### src/rtl/counter_ctrl_pkg.sv
// Shared types for the down-counter controller.
// State codes are fixed because they are exported on the debug port.
package counter_ctrl_pkg;

  localparam int CNT_WIDTH = 3;

  typedef enum logic [1:0] {
    IDLE = 2'd0,
    RUN  = 2'd1,
    HOLD = 2'd2,
    DONE = 2'd3
  } state_t;

endpackage

### src/rtl/sync_down_counter.sv
// Synchronous down counter with load and count enable.
// Load wins over enable; the count saturates at zero.
module sync_down_counter #(
  parameter int WIDTH = 3
) (
  input  logic             clk,
  input  logic             reset,
  input  logic             load,
  input  logic             en,
  input  logic [WIDTH-1:0] d,
  output logic [WIDTH-1:0] q,
  output logic             zero
);

  always_ff @(posedge clk) begin
    if (reset) begin
      q <= '0;
    end else if (load) begin
      q <= d;
    end else if (en && (q != '0)) begin
      q <= q - 1'b1;
    end
  end

  assign zero = (q == '0);

endmodule

### src/rtl/down_counter_ctrl.sv
// Sequencer for a down counter: one-shot or auto-reload,
// with pause, abort, terminal-count and completion pulses.
module down_counter_ctrl
  import counter_ctrl_pkg::*;
#(
  parameter int WIDTH = CNT_WIDTH
) (
  input  logic             clk,
  input  logic             reset,
  input  logic             start,
  input  logic             stop,
  input  logic             pause,
  input  logic             auto_reload,
  input  logic [WIDTH-1:0] load_val,
  output logic [WIDTH-1:0] q,
  output logic             busy,
  output logic             tc,
  output logic             done,
  output logic [1:0]       state
);

  state_t           st;
  state_t           nxt;
  logic [WIDTH-1:0] reload_reg;
  logic             mode;

  logic             cnt_load;
  logic             cnt_en;
  logic [WIDTH-1:0] cnt_d;
  logic             zero;

  logic             capture;
  logic             tc_n;
  logic             done_n;
  logic             busy_n;

  sync_down_counter #(
    .WIDTH(WIDTH)
  ) u_cnt (
    .clk  (clk),
    .reset(reset),
    .load (cnt_load),
    .en   (cnt_en),
    .d    (cnt_d),
    .q    (q),
    .zero (zero)
  );

  always_comb begin
    nxt      = st;
    cnt_load = 1'b0;
    cnt_en   = 1'b0;
    cnt_d    = '0;
    capture  = 1'b0;
    tc_n     = 1'b0;
    done_n   = 1'b0;
    unique case (st)
      IDLE: begin
        if (start && !stop) begin
          capture  = 1'b1;
          cnt_load = 1'b1;
          cnt_d    = load_val;
          nxt      = RUN;
        end
      end
      RUN: begin
        if (stop) begin
          // abort clears the count via a zero load
          cnt_load = 1'b1;
          cnt_d    = '0;
          nxt      = IDLE;
        end else if (pause) begin
          nxt = HOLD;
        end else if (!zero) begin
          cnt_en = 1'b1;
        end else begin
          tc_n = 1'b1;
          if (mode) begin
            cnt_load = 1'b1;
            cnt_d    = reload_reg;
          end else begin
            done_n = 1'b1;
            nxt    = DONE;
          end
        end
      end
      HOLD: begin
        if (stop) begin
          cnt_load = 1'b1;
          cnt_d    = '0;
          nxt      = IDLE;
        end else if (!pause) begin
          nxt = RUN;
        end
      end
      DONE: begin
        nxt = IDLE;
      end
    endcase
  end

  assign busy_n = (nxt == RUN) || (nxt == HOLD);

  always_ff @(posedge clk) begin
    if (reset) begin
      st         <= IDLE;
      reload_reg <= '0;
      mode       <= 1'b0;
      busy       <= 1'b0;
      tc         <= 1'b0;
      done       <= 1'b0;
    end else begin
      st   <= nxt;
      busy <= busy_n;
      tc   <= tc_n;
      done <= done_n;
      if (capture) begin
        reload_reg <= load_val;
        mode       <= auto_reload;
      end
    end
  end

  assign state = st;

endmodule

### config.mk
export PLATFORM = asap7
export DESIGN_NAME = down_counter_ctrl
export DESIGN_NICKNAME = d
export VERILOG_FILES = /design/src/rtl/counter_ctrl_pkg.sv /design/src/rtl/sync_down_counter.sv /design/src/rtl/down_counter_ctrl.sv
export SDC_FILE = /design/constraint.sdc
export NUM_CORES = 1
export LEC_CHECK = 0
export ABC_AREA = 0
export ABC_CLOCK_PERIOD_IN_PS = 351
export CORE_MARGIN = 1
export CORE_UTILIZATION = 35
export CORNER = TC
export CTS_CLUSTER_DIAMETER = 10
export DETAILED_ROUTE_END_ITERATION = 10
export DONT_BUFFER_PORTS = 1
export SLEW_MARGIN = 20
export SYNTH_ARGS = -nofsm -noshare
export SYNTH_HDL_FRONTEND = slang
export SYNTH_SLANG_ARGS = --single-unit
### constraint.sdc
# times in ps, capacitances in fF
create_clock -name clk -period 351 [get_ports clk]
set_input_delay 87.75 -clock clk [delete_from_list [all_inputs] [get_ports clk]]
set_output_delay 87.75 -clock clk [all_outputs]
set_load 5 [all_outputs]
## After elaboration in Yosys (flattened, before gate mapping)

Index checks and enable logic that the tools add are counted.

| storage, ports and cells | value |
|---|---|
| register bits | 12 |
| output and inout port bits | 8 |
| word-level logic and storage cells | 55 |
| input bits | 9 |

| operators by class | value |
|---|---|
| reductions and logical operators | 10 |
| add/subtract/negate cells | 1 |
| equality and inequality tests | 5 |
| bitwise gates (word level) | 2 |
| muxes and demuxes | 30 |

Operators with widths:

| cell | count |
|---|---|
| $mux 3 | 7 |
| $mux 2 | 7 |
| $mux 1 | 13 |
| $pmux 2 s4 | 1 |
| $eq 2x2->1 const B | 3 |
| $pmux 3 s2 | 1 |
| $reduce_or 5->1 | 1 |
| $eq 2x1->1 const B | 2 |
| $reduce_or 4->1 | 1 |
| $logic_not 3->1 | 1 |
| $pmux 1 s3 | 1 |
| $reduce_bool 3->1 | 1 |
| $sub 3x1->3 const B | 1 |
| $logic_and 1x1->1 | 2 |
| $logic_not 2->1 | 1 |
| $not 1->1 | 2 |
| $reduce_bool 2->1 | 1 |
| $logic_not 1->1 | 1 |
| $logic_or 1x1->1 | 1 |

## Longest topological paths before layout

Gate-level depths: netlist of run 1.

| logic depth | value |
|---|---|
| depth after elaboration | 8 |
| depth in mapped cells | 6 |
| gate-level depth less buffers | 5 |

## By module

Synthesis of run 1 repeated with hierarchy kept, for this count alone.

| unflattened totals | value |
|---|---|
| cell total of the unflattened synthesis | 78 |
| area, all modules | 9.244 um2 |

Modules (own cells, without submodules):

| module | times used | cells each | area each (um2) | sequential area each (um2) |
|---|---|---|---|---|
| down_counter_ctrl | 1 | 57 | 6.823 | 2.624 |
| sync_down_counter | 1 | 21 | 2.420 | 0.875 |

## Worst setup path before layout of run 1

OpenSTA, ideal clock, no wires.

| timing path | value |
|---|---|
| path type | input to register |
| start | input port stop |
| end | register u_cnt.q[0] |
| setup slack | 124.9 ps |
| buffers on the path | 1 |
| library setup time | 21.6 ps |
| required time | 329.4 ps |
| stages | 6 |
| arrival | 204.4 ps |
| path through | INVx1 -> AND4x1 -> BUFx2 -> NAND2x1 -> OA21x2 -> AOI221x1 |

| between the ends | value |
|---|---|
| longest elaborated chain between the ends | 5 |
| elaborated cells between the ends (all ways) | 14 |
| classes of those cells | 10 x mux; 4 x reduce/logical |

RTL lines:

| what | RTL line | RTL |
|---|---|---|
| start: declaration | down_counter_ctrl.sv:11 | `input logic stop,` |
| $logic_not 1->1 | down_counter_ctrl.sv:59 | `if (start && !stop) begin` |
| $logic_and 1x1->1 | down_counter_ctrl.sv:59 |  |
| $mux 1 or $mux 3 (tied branches) | down_counter_ctrl.sv:59 |  |
| $pmux 1 s3 or $pmux 3 s2 (tied branches) | down_counter_ctrl.sv:57 | `unique case (st)` |
| $mux 3 or $reduce_bool 2->1 (tied branches) | - |  |
| end signal: assignment | sync_down_counter.sv:21 | `q <= q - 1'b1;` |
| end: declaration | sync_down_counter.sv:11 | `output logic [WIDTH-1:0] q,` |

Several ways; a longest one is shown, not always the timed one.
A chain may end at the register's enable or synchronous reset.

## Worst setup path in the final report of run 1

| timing path | value |
|---|---|
| start | register st[1], in the netlist state[1] |
| end | output port state[1] |

RTL lines:

| what | RTL line | RTL |
|---|---|---|
| start: declaration | down_counter_ctrl.sv:22 | `state_t st;` |
| start signal: assignment | down_counter_ctrl.sv:113 | `st <= nxt;` |
| end: declaration | down_counter_ctrl.sv:19 | `output logic [1:0] state` |

No word-level cell between the ends.

==> results of run 1 <==
## per-stage QoR
step                      hold WS (ps)  area (um^2)
final                             37.7         11.4
after global routing              34.7         11.4
after CTS                         37.0         11.4
after detailed placement          68.4         11.1
after global placement            68.7         11.1
after floorplan                   65.8         10.5
## cell families (layout without fill, tap and decap cells)
group,Yosys count,in the layout
and+or+nand+nor,37,37
buffers and inverters,17,17
AOI/OAI and AO/OA,18,18
DFF,12,12
xor gates and xnor gates,1,1
## power breakdown
group	leakage, nW	switching, W	internal, W	total (W)
registers	2.67	0.00000299	0.0000432	0.0000462
clock network	0.341	0.0000140	0.0000139	0.0000280
logic	5.83	0.00000996	0.00000923	0.0000192
total	8.84	0.0000270	0.0000664	0.0000934
## cell usage after synthesis (all sizes together)
library cell	instances	share of area
NOR2	9	0.081
AND2	5	0.042
AOI221	3	0.058
INV	13	0.058
NAND2	6	0.050
XNOR2	1	0.015
OR4	1	0.0097
DFFHQN	12	0.33
AND4	3	0.032
BUF	4	0.046
AO32	1	0.011
OA211	1	0.011
OA21	8	0.078
AOI21	1	0.011
AO21	4	0.033
OR5	3	0.033
OR3	4	0.035
AND3	6	0.061
## routing by layer
layer	track usage	wire, um	vias up
M1	-	-	291
M3	0.0697	77	57
M6	0	0	0
M4	0.0304	24	12
M5	0.0140	9	0
M2	0.0889	70	365
M7	0	0	-
## cell usage in the layout (no fill, tap or decap), drive strengths merged
cell type and count:
AND2 5, XNOR2 1, OA211 1, AO32 1
DFFHQN 12, OA21 8, OR5 3, AOI221 3
NOR2 9, AOI21 1, OR3 4, AO21 4
OR4 1, AND4 3, NAND2 6, INV 13
AND3 6, BUF 4
## cell type report
cell class	instances	area, um^2
multi-input combinational	56	5.89
clock buffer	4	0.335
inverter	13	0.612
tap	38	1.11
sequential	12	3.50
fill	144	16.3
## worst max-delay path by stage
stage,to,depth (start not counted)
5_1_grt,state[1],1
6_report,state[1],1
2_1_floorplan,u_cnt.q[0]$_SDFFE_PP0P_,6
3_3_place_gp,u_cnt.q[1]$_SDFFE_PP0P_,5
3_5_place_dp,u_cnt.q[1]$_SDFFE_PP0P_,5
4_1_cts,state[1],1
==> results.md, run 1 <==
- Worst EP required: between 200 and 300 ps
- Min-delay src: reset
- Worst-path clk slew: 23 ps
- Core Rows: 19
- Final Cycle Share: 0.751
- Hold path endpoint: reload_reg[2]$_SDFFE_PP0P_
- Final wirelength: 181 um
- TNS Setup: 0 ps
- Post-CTS Setup Repair Bufs: 0
- Peak supply drop: between 3000 and 4000 uV
- Yosys warnings: 1
- Starting DRT DRC Count: 15
- First-pass GRT wire length: 298 um
- Latest clock arrival within the worst-skew pair: approximately 42 ps
- Post-CTS Resized: 0
- Simple-gate area share of the yosys netlist: 0.344
- Post-synth cell types: 26
- Worst Tran Pin Value: 97.3 ps
- DR vias: ~730
- Mapped Avg Cell Area: 0.123 um^2
- Post-synthesis to final-layout area growth: 9.18%
- Rel. slew slack: 0.696
- Area fraction in compound gates after synthesis: 0.203
- XOR/XNOR Fraction of Synth Area: 0.0153
- Synth Cell Area: 10.5 um^2
- GR Util All Layers: 0.0410
- Synth Register Bits: 12
- Register area share after synthesis: 0.334
- CP Capture Type: primary output
- Hold-fix buffers at CTS: 0
- CP max FO: 11
- Cells after DPL: 119
- Min-delay worst type: in2reg
- Routability Congestion: roughly 0.47
- Wire per inst: 1.47 um
- Share of cells above drive strength 1: 0.306
- N_diodes: 0
- Largest net degree at the start of global routing: 12
- CTS Sinks: 12
- DR DRC count: 0
- Vias per cell: roughly 6
- Launch point of the worst path: state[1]$_SDFF_PP0_
- Non-filler cells, final: 123
- I/O Pins: 17
- Fmax: 3.79 GHz
- Clk buf depth: 2
- Num CTS Buffers: 3
- Starting Density: 0.378
- WP data arrival: 176 ps
- Chip width: approximately 7.5 um
- CTS tree: done
- Worst-path cell chain: INVx2
- FF-to-FF setup slack: 92 ps
- Vias in the first global route: 685
- Pre-CTS WS: 91.2 ps
- Pwr/cell area: between 8000 and 9000 mW/mm^2
- # H-tree levels: 1
- Cells on Worst Hold Path: 1
- Cell count after synthesis: 85
- Max-Cap Viols: 0
- Final hold vios: 0
- Minimum clock period after layout: roughly 260 ps
- RSZ-0062 raised after global routing: no
- Die ar.: 55.8 um^2
- Final clock skew: 2.91 ps
- Critical path's top delay family: flip-flops
- Final antenna-violating net count: 0
- # setup viols final: 0
- CP bufs+invs: 1
- Power Total: 0.0000934 W
- DRT Pass-1 Iters: 2
- Crit-path max cell delay: 91 ps
- Reg-to-Reg Start: state[1]$_SDFF_PP0_
- R2r worst-path depth: 5
- Final worst slack: 87.4 ps
- Run status: completed
- Finished Core Util: 0.413
- Post-Syn Nets: 94
- Slew Limit Fails: 0
- Layout net count: 95
- Gr ovfl total: 0
- Port Buffers: 0
- Slowest-stage cell, CP: DFFHQNx1
- Core Footprint: 27.7 um^2
- Setup CP Type: reg2out
- Adder-Cell Fraction of Synth Area: 0
- Leakage: 8.84 nW
- Largest family of logic cells by synthesized area: simple AND/OR/NAND/NOR gates
- Final HPWL DP: 138 um
- Die Ht: 7.47 um
- Startpoint type of the worst setup path: flop
- CTS Root Cell: BUFx2
- Critical R2R Capture: u_cnt.q[1]$_SDFFE_PP0P_
(Power assumes the default switching activity.)
==> inputs of run 2 (changes only) <==
--- a/config.mk
+++ b/config.mk
@@ -5,8 +5,8 @@
 export SDC_FILE = /design/constraint.sdc
 export NUM_CORES = 1
 export LEC_CHECK = 0
-export ABC_AREA = 0
-export ABC_CLOCK_PERIOD_IN_PS = 351
+export ABC_AREA = 1
+export ABC_CLOCK_PERIOD_IN_PS = 250
 export CORE_MARGIN = 1
 export CORE_UTILIZATION = 35
 export CORNER = TC
==> constraint.sdc (replaced) <==
# times in ps, capacitances in fF
create_clock -name clk -period 250 [get_ports clk]
set_input_delay 62.5 -clock clk [delete_from_list [all_inputs] [get_ports clk]]
set_output_delay 62.5 -clock clk [all_outputs]
set_load 5 [all_outputs]
==> run 2 against run 1 <==
Against the previous run:
- combinational power is 100% higher
- register-to-register slack lost 71 ps
- clock skew is 0.12 ps lower
- total power grew 43%
- highest routed layer unchanged
==> results.md, run 2 <==
- CTS Sinks: 12 (unchanged)
- Slew Limit Fails: 0 (unchanged)
- Latest clock arrival within the worst-skew pair: 40 ps (was 42 ps)
- Leakage: 10.3 nW (was 8.84 nW)
- Fmax: roughly 4.4 GHz
- Port Buffers: 0 (unchanged)
- Flop pwr share: 0.485 (was 0.495)
- Min Hold Slack: 12.4 ps (was 37.7 ps)
- Post-synth cell types: 21 (was 26)
- Commonest non-fill, non-tap cell in the layout: INVx1 (was DFFHQNx1)
- Startpoint type of the worst setup path: flop (unchanged)
- CTS Root Cell: BUFx2 (unchanged)
- Switching Share: 0.346 (was 0.289)
- Hold-fix buffers at CTS: 0 (unchanged)
- Fillers: 169 (was 144)
- Minimum clock period after layout: roughly 230 ps
- Post-synthesis to final-layout area growth: 12.9% (was 9.18%)
- Top FF cell, synth: DFFHQNx1 (unchanged)
- Final clock skew: 2.78 ps (was 2.91 ps)
- Vias in the first global route: 738 (was 685)
- Run status: completed (unchanged)
- Mapped Avg Cell Area: 0.120 um^2 (was 0.123 um^2)
- Die ar.: 59.8 um^2 (was 55.8 um^2)
- Final antenna-violating net count: 0 (unchanged)
- Rel. slew slack: 0.803 (was 0.696)
- CP Capture Type: flop (was primary output)
- DR vias: 689 (was 725)
- P_sw: 0.0000461 W (was 0.0000270 W)
- Final hold vios: 0 (unchanged)
- DR DRC count: 0 (unchanged)
- Cells after DPL: 137 (was 119)
- WP data arrival: 258 ps (was 176 ps)
- RSZ-0062 raised after global routing: no (unchanged)
- Most common cell in the netlist: INVx1 (was DFFHQNx1)
- Final HPWL DP: 150 um (was 138 um)
- TNS Setup: 0 ps (unchanged)
- Post-CTS Setup Repair Bufs: 0 (unchanged)
- Synth cell count leaders: INVx1 (14), DFFHQNx1 (12), NAND2x1 (10), NOR2x1 (10), OAI21x1 (7) (was DFFHQNx1 (12), INVx1 (11), NOR2x1 (8), OA21x2 (8), NAND2x1 (6))
- Async SR Flop Fraction: 0 (unchanged)
- Largest cells by area after synthesis: DFFHQNx1 (30%), NAND2x1 (7.6%), NOR2x1 (7.6%), NOR2x2 (7.6%), OAI21x1 (7.1%) (was DFFHQNx1 (33%), OA21x2 (7.8%), NOR2x1 (6.7%), AOI221x1 (5.8%), NAND2x1 (5.0%))
- Routability Congestion: 0.457 (was 0.467)
- DRT Pass-1 Iters: 2 (unchanged)
- Commonest cells after routing, fill and taps aside: INVx1 (14), DFFHQNx1 (12), NOR2x1 (10), NAND2x1 (10), OAI21x1 (7) (was DFFHQNx1 (12), INVx1 (11), NOR2x1 (8), OA21x2 (8), NAND2x1 (6))
- Worst EP required: 279 ps (was 263 ps)
- Multi-input combinational cell area: 6.84 um^2 (was 5.89 um^2)
- Clock Power Share: 0.223 (was 0.299)
- Synth Cell Area: 11.5 um^2 (was 10.5 um^2)
- Setup CP Type: reg2reg (was reg2out)
- Gr ovfl total: 0 (unchanged)
- Largest net degree at the start of global routing: 8 (was 12)
- Min-delay worst type: in2reg (unchanged)
- # H-tree levels: 1 (unchanged)
- P_int: 0.0000872 W (was 0.0000664 W)
- Post-CTS Resized: 0 (unchanged)
- Num CTS Buffers: 3 (unchanged)
- CP max FO: 7 (was 11)
- Clk buf depth: 2 (unchanged)
- Top-area cell type share of the netlist area: 0.304 (was 0.334)
- Wire per inst: 1.29 um (was 1.47 um)
- Synth area leader: DFFHQNx1 (unchanged)
- GR Util All Layers: 0.0431 (was 0.0410)
- Cell count after synthesis: 96 (was 85)
- Post-Syn Nets: 105 (was 94)
- CTS tree: done (unchanged)
- Die Ht: 7.73 um (was 7.47 um)
- # setup viols final: 0 (unchanged)
- Register area share after synthesis: 0.304 (was 0.334)
- Core Footprint: 30.6 um^2 (was 27.7 um^2)
- Combinational share of power: 0.292 (was 0.206)
- Final wirelength: 181 um (unchanged)
- Peak supply drop: 4170 uV (was 3820 uV)
- Final Cycle Share: 0.914
- Yosys warnings: 1 (unchanged)
- Pwr/cell area: 10,300 mW/mm^2 (was 8160 mW/mm^2)
- Starting Density: 0.376 (was 0.378)
- First-pass GRT wire length: 314 um (was 298 um)
- Register area: 3.50 um^2 (unchanged)
- Share of cells above drive strength 1: 0.320 (was 0.306)
- Worst-path clk slew: 20 ps (was 23 ps)
- Vias per cell: 4.92 (was 5.89)
- Layout net count: 111 (was 95)
- Worst Tran Pin Value: 63.0 ps (was 97.3 ps)
- Chip width: 7.73 um (was 7.47 um)
- I/O Pins: 17 (unchanged)
- N_diodes: 0 (unchanged)
- Starting DRT DRC Count: 6 (was 15)
- Core Rows: 20 (was 19)
- Non-filler cells, final: 140 (was 123)
- Max-Cap Viols: 0 (unchanged)
- Synth Register Bits: 12 (unchanged)
[run 2: cell count changes in the layout (fill, tap and decap cells not counted), moves of 3 or more]
cell and delta:
OAI21x1 +7, INVx2 +3, OR5x1 -3, NOR2x2 +5, OR3x1 -3, OA21x2 -6
NAND2x2 +4, AND3x1 -3, INVx1 +3, AOI21x1 +5, AOI221x1 -3, NAND2x1 +4
[run 2: per-layer routing]
metal	track usage	wire, um	up-vias
M1	-	-	299
M2	0.0847	66	354
M3	0.0735	77	27
M4	0.0245	23	9
M5	0.0329	14	0
M6	0	0	0
M7	0	0	-
[run 2: kinds of logic after synthesis]
logic type / count (synthesis) / share of synthesized area
XOR/XNOR: 2 / 0.0279
buffers and inverters: 22 / 0.101
AND/OR/NAND/NOR: 41 / 0.381
AO/OA/AOI/OAI: 19 / 0.185
flip-flops: 12 / 0.304
[run 2: power groups by stage]
stage | Combinational (W) | Sequential [W] | Clock [W]
global route | 0.0000410 | 0.0000648 | 0.0000330
detailed placement | 0.0000393 | 0.0000669 | 0
floorplan | 0.0000364 | 0.0000666 | 0
global placement | 0.0000391 | 0.0000669 | 0
CTS | 0.0000394 | 0.0000646 | 0.0000311
finish | 0.0000389 | 0.0000646 | 0.0000298
[run 2: layout make-up]
class / instances / area share
Inverter: 21 / 0.0842
Sequential cell: 12 / 0.269
Multi-Input combinational cell: 62 / 0.526
Tap cell: 40 / 0.0898
Clock buffer: 3 / 0.0168
Timing Repair Buffer: 2 / 0.0135
[run 2: per-stage QoR]
step	total power [W]	area, um^2	setup WS, ps	util
2_1_floorplan	0.000103	11.5	26.7	-
6_report	0.000133	13.0	21.4	0.424
5_1_grt	0.000139	13.0	11.9	0.424
3_5_place_dp	0.000106	12.8	17.3	0.417
3_3_place_gp	0.000106	12.8	22.7	0.417
4_1_cts	0.000135	13.0	20.8	0.424
[run 2: critical path, cell delays in order (launching register included)]
cell and delay [ps]:
DFFHQNx1 75, NAND2x2 29, INVx2 13, NAND2x2 23
OAI21x1 26, NOR3x1 19, NOR2x1 19, NOR2x2 12
[run 2: worst paths after layout]
| check | cells after the start | endpoint | slack, ps | from |
|---|---|---|---|---|
| setup / recovery | 7 | u_cnt.q[0]$_SDFFE_PP0P_ | 21 | state[1]$_SDFF_PP0_ |
| hold / removal | 1 | reload_reg[2]$_SDFFE_PP0P_ | 12 | reset |
| setup reg to reg | 7 | u_cnt.q[0]$_SDFFE_PP0P_ | 21 | state[1]$_SDFF_PP0_ |
| hold reg to reg | 1 | done$_SDFF_PP0_ | 69 | mode$_SDFFE_PP0P_ |
==> inputs of run 3 (changes only) <==
--- a/config.mk
+++ b/config.mk
@@ -6,14 +6,13 @@
 export NUM_CORES = 1
 export LEC_CHECK = 0
 export ABC_AREA = 1
-export ABC_CLOCK_PERIOD_IN_PS = 250
+export ABC_CLOCK_PERIOD_IN_PS = 205
 export CORE_MARGIN = 1
 export CORE_UTILIZATION = 35
 export CORNER = TC
 export CTS_CLUSTER_DIAMETER = 10
 export DETAILED_ROUTE_END_ITERATION = 10
 export DONT_BUFFER_PORTS = 1
-export SLEW_MARGIN = 20
 export SYNTH_ARGS = -nofsm -noshare
 export SYNTH_HDL_FRONTEND = slang
 export SYNTH_SLANG_ARGS = --single-unit
==> constraint.sdc (replaced) <==
# times in ps, capacitances in fF
create_clock -name clk -period 205 [get_ports clk]
set_input_delay 51.25 -clock clk [delete_from_list [all_inputs] [get_ports clk]]
set_output_delay 51.25 -clock clk [all_outputs]
set_load 5 [all_outputs]
==> run 3 against run 2 <==
Against the previous run:
- clock power up 45%
- highest routed layer unchanged
- setup slack worse by 34 ps
- total power is 35% higher
- die area is the same
- global-route usage increased by 0.060 points
- hold slack gained 0.90 ps
- first-iteration DRC count down 100%
- the flow now finishes with violations (setup timing)
- non-clock buffer count grew 12
- fmax rose by 5.2%
- sequential power increased by 21%
- clock skew is 0.81 ps higher
- critical path depth unchanged
==> results.md, run 3 (synthesis results as in run 2) <==
- Run status: finished with violations (was completed)
- Worst EP required: 236 ps (was 279 ps)
- Min Hold Slack: 13.3 ps (was 12.4 ps)
- Final HPWL DP: 161 um (was 150 um)
- Latest clock arrival within the worst-skew pair: 42 ps (was 40 ps)
- Chip width: 7.73 um (unchanged)
- Wire per inst: 1.27 um (was 1.29 um)
- Reg-to-Reg Start: state[1]$_SDFF_PP0_ (unchanged)
- Layout net count: 123 (was 111)
- DR vias: 771 (was 689)
- RSZ-0062 raised after global routing: yes (was no)
- Worst-path clk slew: 25 ps (was 20 ps)
- Fmax: 4.60 GHz (was 4.37 GHz)
- CTS Sinks: 12 (unchanged)
- Starting DRT DRC Count: 0 (was 6)
- Min-delay src: auto_reload (was reset)
- Starting Density: 0.376 (unchanged)
- First-pass GRT wire length: 318 um (was 314 um)
- Core Rows: 20 (unchanged)
- Slew Limit Fails: 0 (unchanged)
- Share of cells above drive strength 1: 0.469 (was 0.320)
- Pwr/cell area: 12,400 mW/mm^2 (was 10,300 mW/mm^2)
- Final clock skew: 3.59 ps (was 2.78 ps)
- Rel. slew slack: 0.833 (was 0.803)
- Die Ht: 7.73 um (unchanged)
- Worst Tran Pin Value: 53.3 ps (was 63.0 ps)
- Post-synthesis to final-layout area growth: 26.2% (was 12.9%)
- GR Util All Layers: 0.0438 (was 0.0431)
- Peak supply drop: 5870 uV (was 4170 uV)
- Core Footprint: 30.6 um^2 (unchanged)
- Failing checks: setup timing
- Slowest-stage cell, CP: DFFHQNx2 (was DFFHQNx1)
- # setup viols final: 8 (was 0)
- Num CTS Buffers: 3 (unchanged)
- # H-tree levels: 1 (unchanged)
- Non-filler cells, final: 153 (was 140)
- R2r worst-path depth: 7 (unchanged)
- Setup CP Type: reg2reg (unchanged)
- Routability Congestion: 0.461 (was 0.457)
- Combinational share of power: 0.325 (was 0.292)
- Cells on Worst Hold Path: 1 (unchanged)
- Minimum clock period after layout: 217 ps (was 229 ps)
- Min-delay worst type: in2reg (unchanged)
- P_int: 0.000118 W (was 0.0000872 W)
- Commonest cells after routing, fill and taps aside: INVx1 (12), BUFx3 (12), NAND2x1 (10), DFFHQNx1 (10), NOR2x2 (9) (was INVx1 (14), DFFHQNx1 (12), NOR2x1 (10), NAND2x1 (10), OAI21x1 (7))
- Final worst slack: -12.4 ps (was 21.4 ps)
- Gr ovfl total: 0 (unchanged)
- Clock Power Share: 0.239 (was 0.223)
- Vias in the first global route: 759 (was 738)
- Switching Share: 0.345 (was 0.346)
- Final wirelength: 194 um (was 181 um)
- Vias per cell: 5.04 (was 4.92)
- Crit-path max cell delay: 77 ps (was 75 ps)
- CP max FO: 4 (was 7)
- Fillers: 169 (unchanged)
- Largest net degree at the start of global routing: 8 (unchanged)
- Die ar.: 59.8 um^2 (unchanged)
- Flop pwr share: 0.436 (was 0.485)
- DRT Pass-1 Iters: 1 (was 2)
- WP data arrival: 248 ps (was 258 ps)
- Max-Cap Viols: 0 (unchanged)
- N_diodes: 0 (unchanged)
- Register area: 3.53 um^2 (was 3.50 um^2)
- Final antenna-violating net count: 0 (unchanged)
- CTS Root Cell: BUFx2 (unchanged)
- Worst-path cell chain: NAND2x2 > INVx3 > NAND2x2 > NOR2x1 > OAI21x1 > NOR2x1 > AOI21x1 (was NAND2x2 > INVx2 > NAND2x2 > OAI21x1 > NOR3x1 > NOR2x1 > NOR2x2)
- P_sw: 0.0000621 W (was 0.0000461 W)
- Port Buffers: 0 (unchanged)
- I/O Pins: 17 (unchanged)
- Finished Core Util: 0.474 (was 0.424)
- Final Cycle Share: 1.06 (was 0.914)
- Final hold vios: 0 (unchanged)
- Startpoint type of the worst setup path: flop (unchanged)
- Multi-input combinational cell area: 7.14 um^2 (was 6.84 um^2)
- Launch point of the worst path: state[1]$_SDFF_PP0_ (unchanged)
- Leakage: 12.7 nW (was 10.3 nW)
- DR DRC count: 0 (unchanged)
- CTS tree: done (unchanged)
- TNS Setup: -60.7 ps (was 0 ps)
- Clk buf depth: 2 (unchanged)
- CP Capture Type: flop (unchanged)
- Cells after DPL: 147 (was 137)
- Power Total: 0.000180 W (was 0.000133 W)
## run 3: cell types whose count changed in the layout (fill, tap and decap cells not counted)
cell	previous run	this run
NOR2x2	6	9
DFFHQNx1	12	10
NOR2x1	10	7
BUFx3	2	12
INVx2	4	6
NAND3x1	2	1
DFFHQNx2	0	2
BUFx2	3	5
INVx1	14	12
NAND3x2	0	1
BUFx6f	0	1
## run 3: final timing paths
check             slack (ps)                end
setup / recovery         -12    busy$_SDFF_PP0_
hold / removal            13  mode$_SDFFE_PP0P_
setup reg to reg         -12    busy$_SDFF_PP0_
hold reg to reg           68    done$_SDFF_PP0_
## run 3: area by class of cell
class | instances | area share
Multi-Input combinational cell | 62 | 0.492
Inverter | 21 | 0.0773
Clock buffer | 4 | 0.0201
Sequential cell | 12 | 0.243
Timing Repair Buffer | 14 | 0.0873
Tap cell | 40 | 0.0803
## run 3: critical path, delay by kind of cell, from the launching register on
kind,cells,cell delay [ps]
buffers and inverters,1,15
AOI/OAI and AO/OA,2,36
and+or+nand+nor,4,77
DFF,1,77
## run 3: per-layer routing
layer | routed length, um | GRT usage
M3 | 89 | 0.0841
M5 | 10 | 0.0286
M2 | 74 | 0.0847
M6 | 0 | 0
M7 | 0 | 0
M4 | 19 | 0.0182
## run 3: metrics by stage
step                instance area (um^2)  setup slack, ps
floorplan                           11.6            -14.4
global placement                    13.7            -20.5
detailed placement                  13.7            -20.2
CTS                                 14.4            -16.8
global route                        14.5            -20.4
finish                              14.5            -12.4
## run 3: timing repair
item / 4_1_cts / 5_1_grt
hold buffers: 1 / 0
setup endpoints to repair: 9 / 8
cloned: 0 / 0
hold endpoints to repair: 3 / 0
resized for setup: 6 / 2
setup buffers: 1 / 0
pin swaps: 3 / 2
## run 3: power groups by stage
| stage | sequential [W] | combinational, W | clock (W) |
|---|---|---|---|
| CTS | 0.0000783 | 0.0000589 | 0.0000443 |
| finish | 0.0000784 | 0.0000585 | 0.0000431 |
| global route | 0.0000786 | 0.0000612 | 0.0000465 |
| floorplan | 0.0000813 | 0.0000449 | 0 |
| global placement | 0.0000811 | 0.0000547 | 0 |
| detailed placement | 0.0000812 | 0.0000548 | 0 |
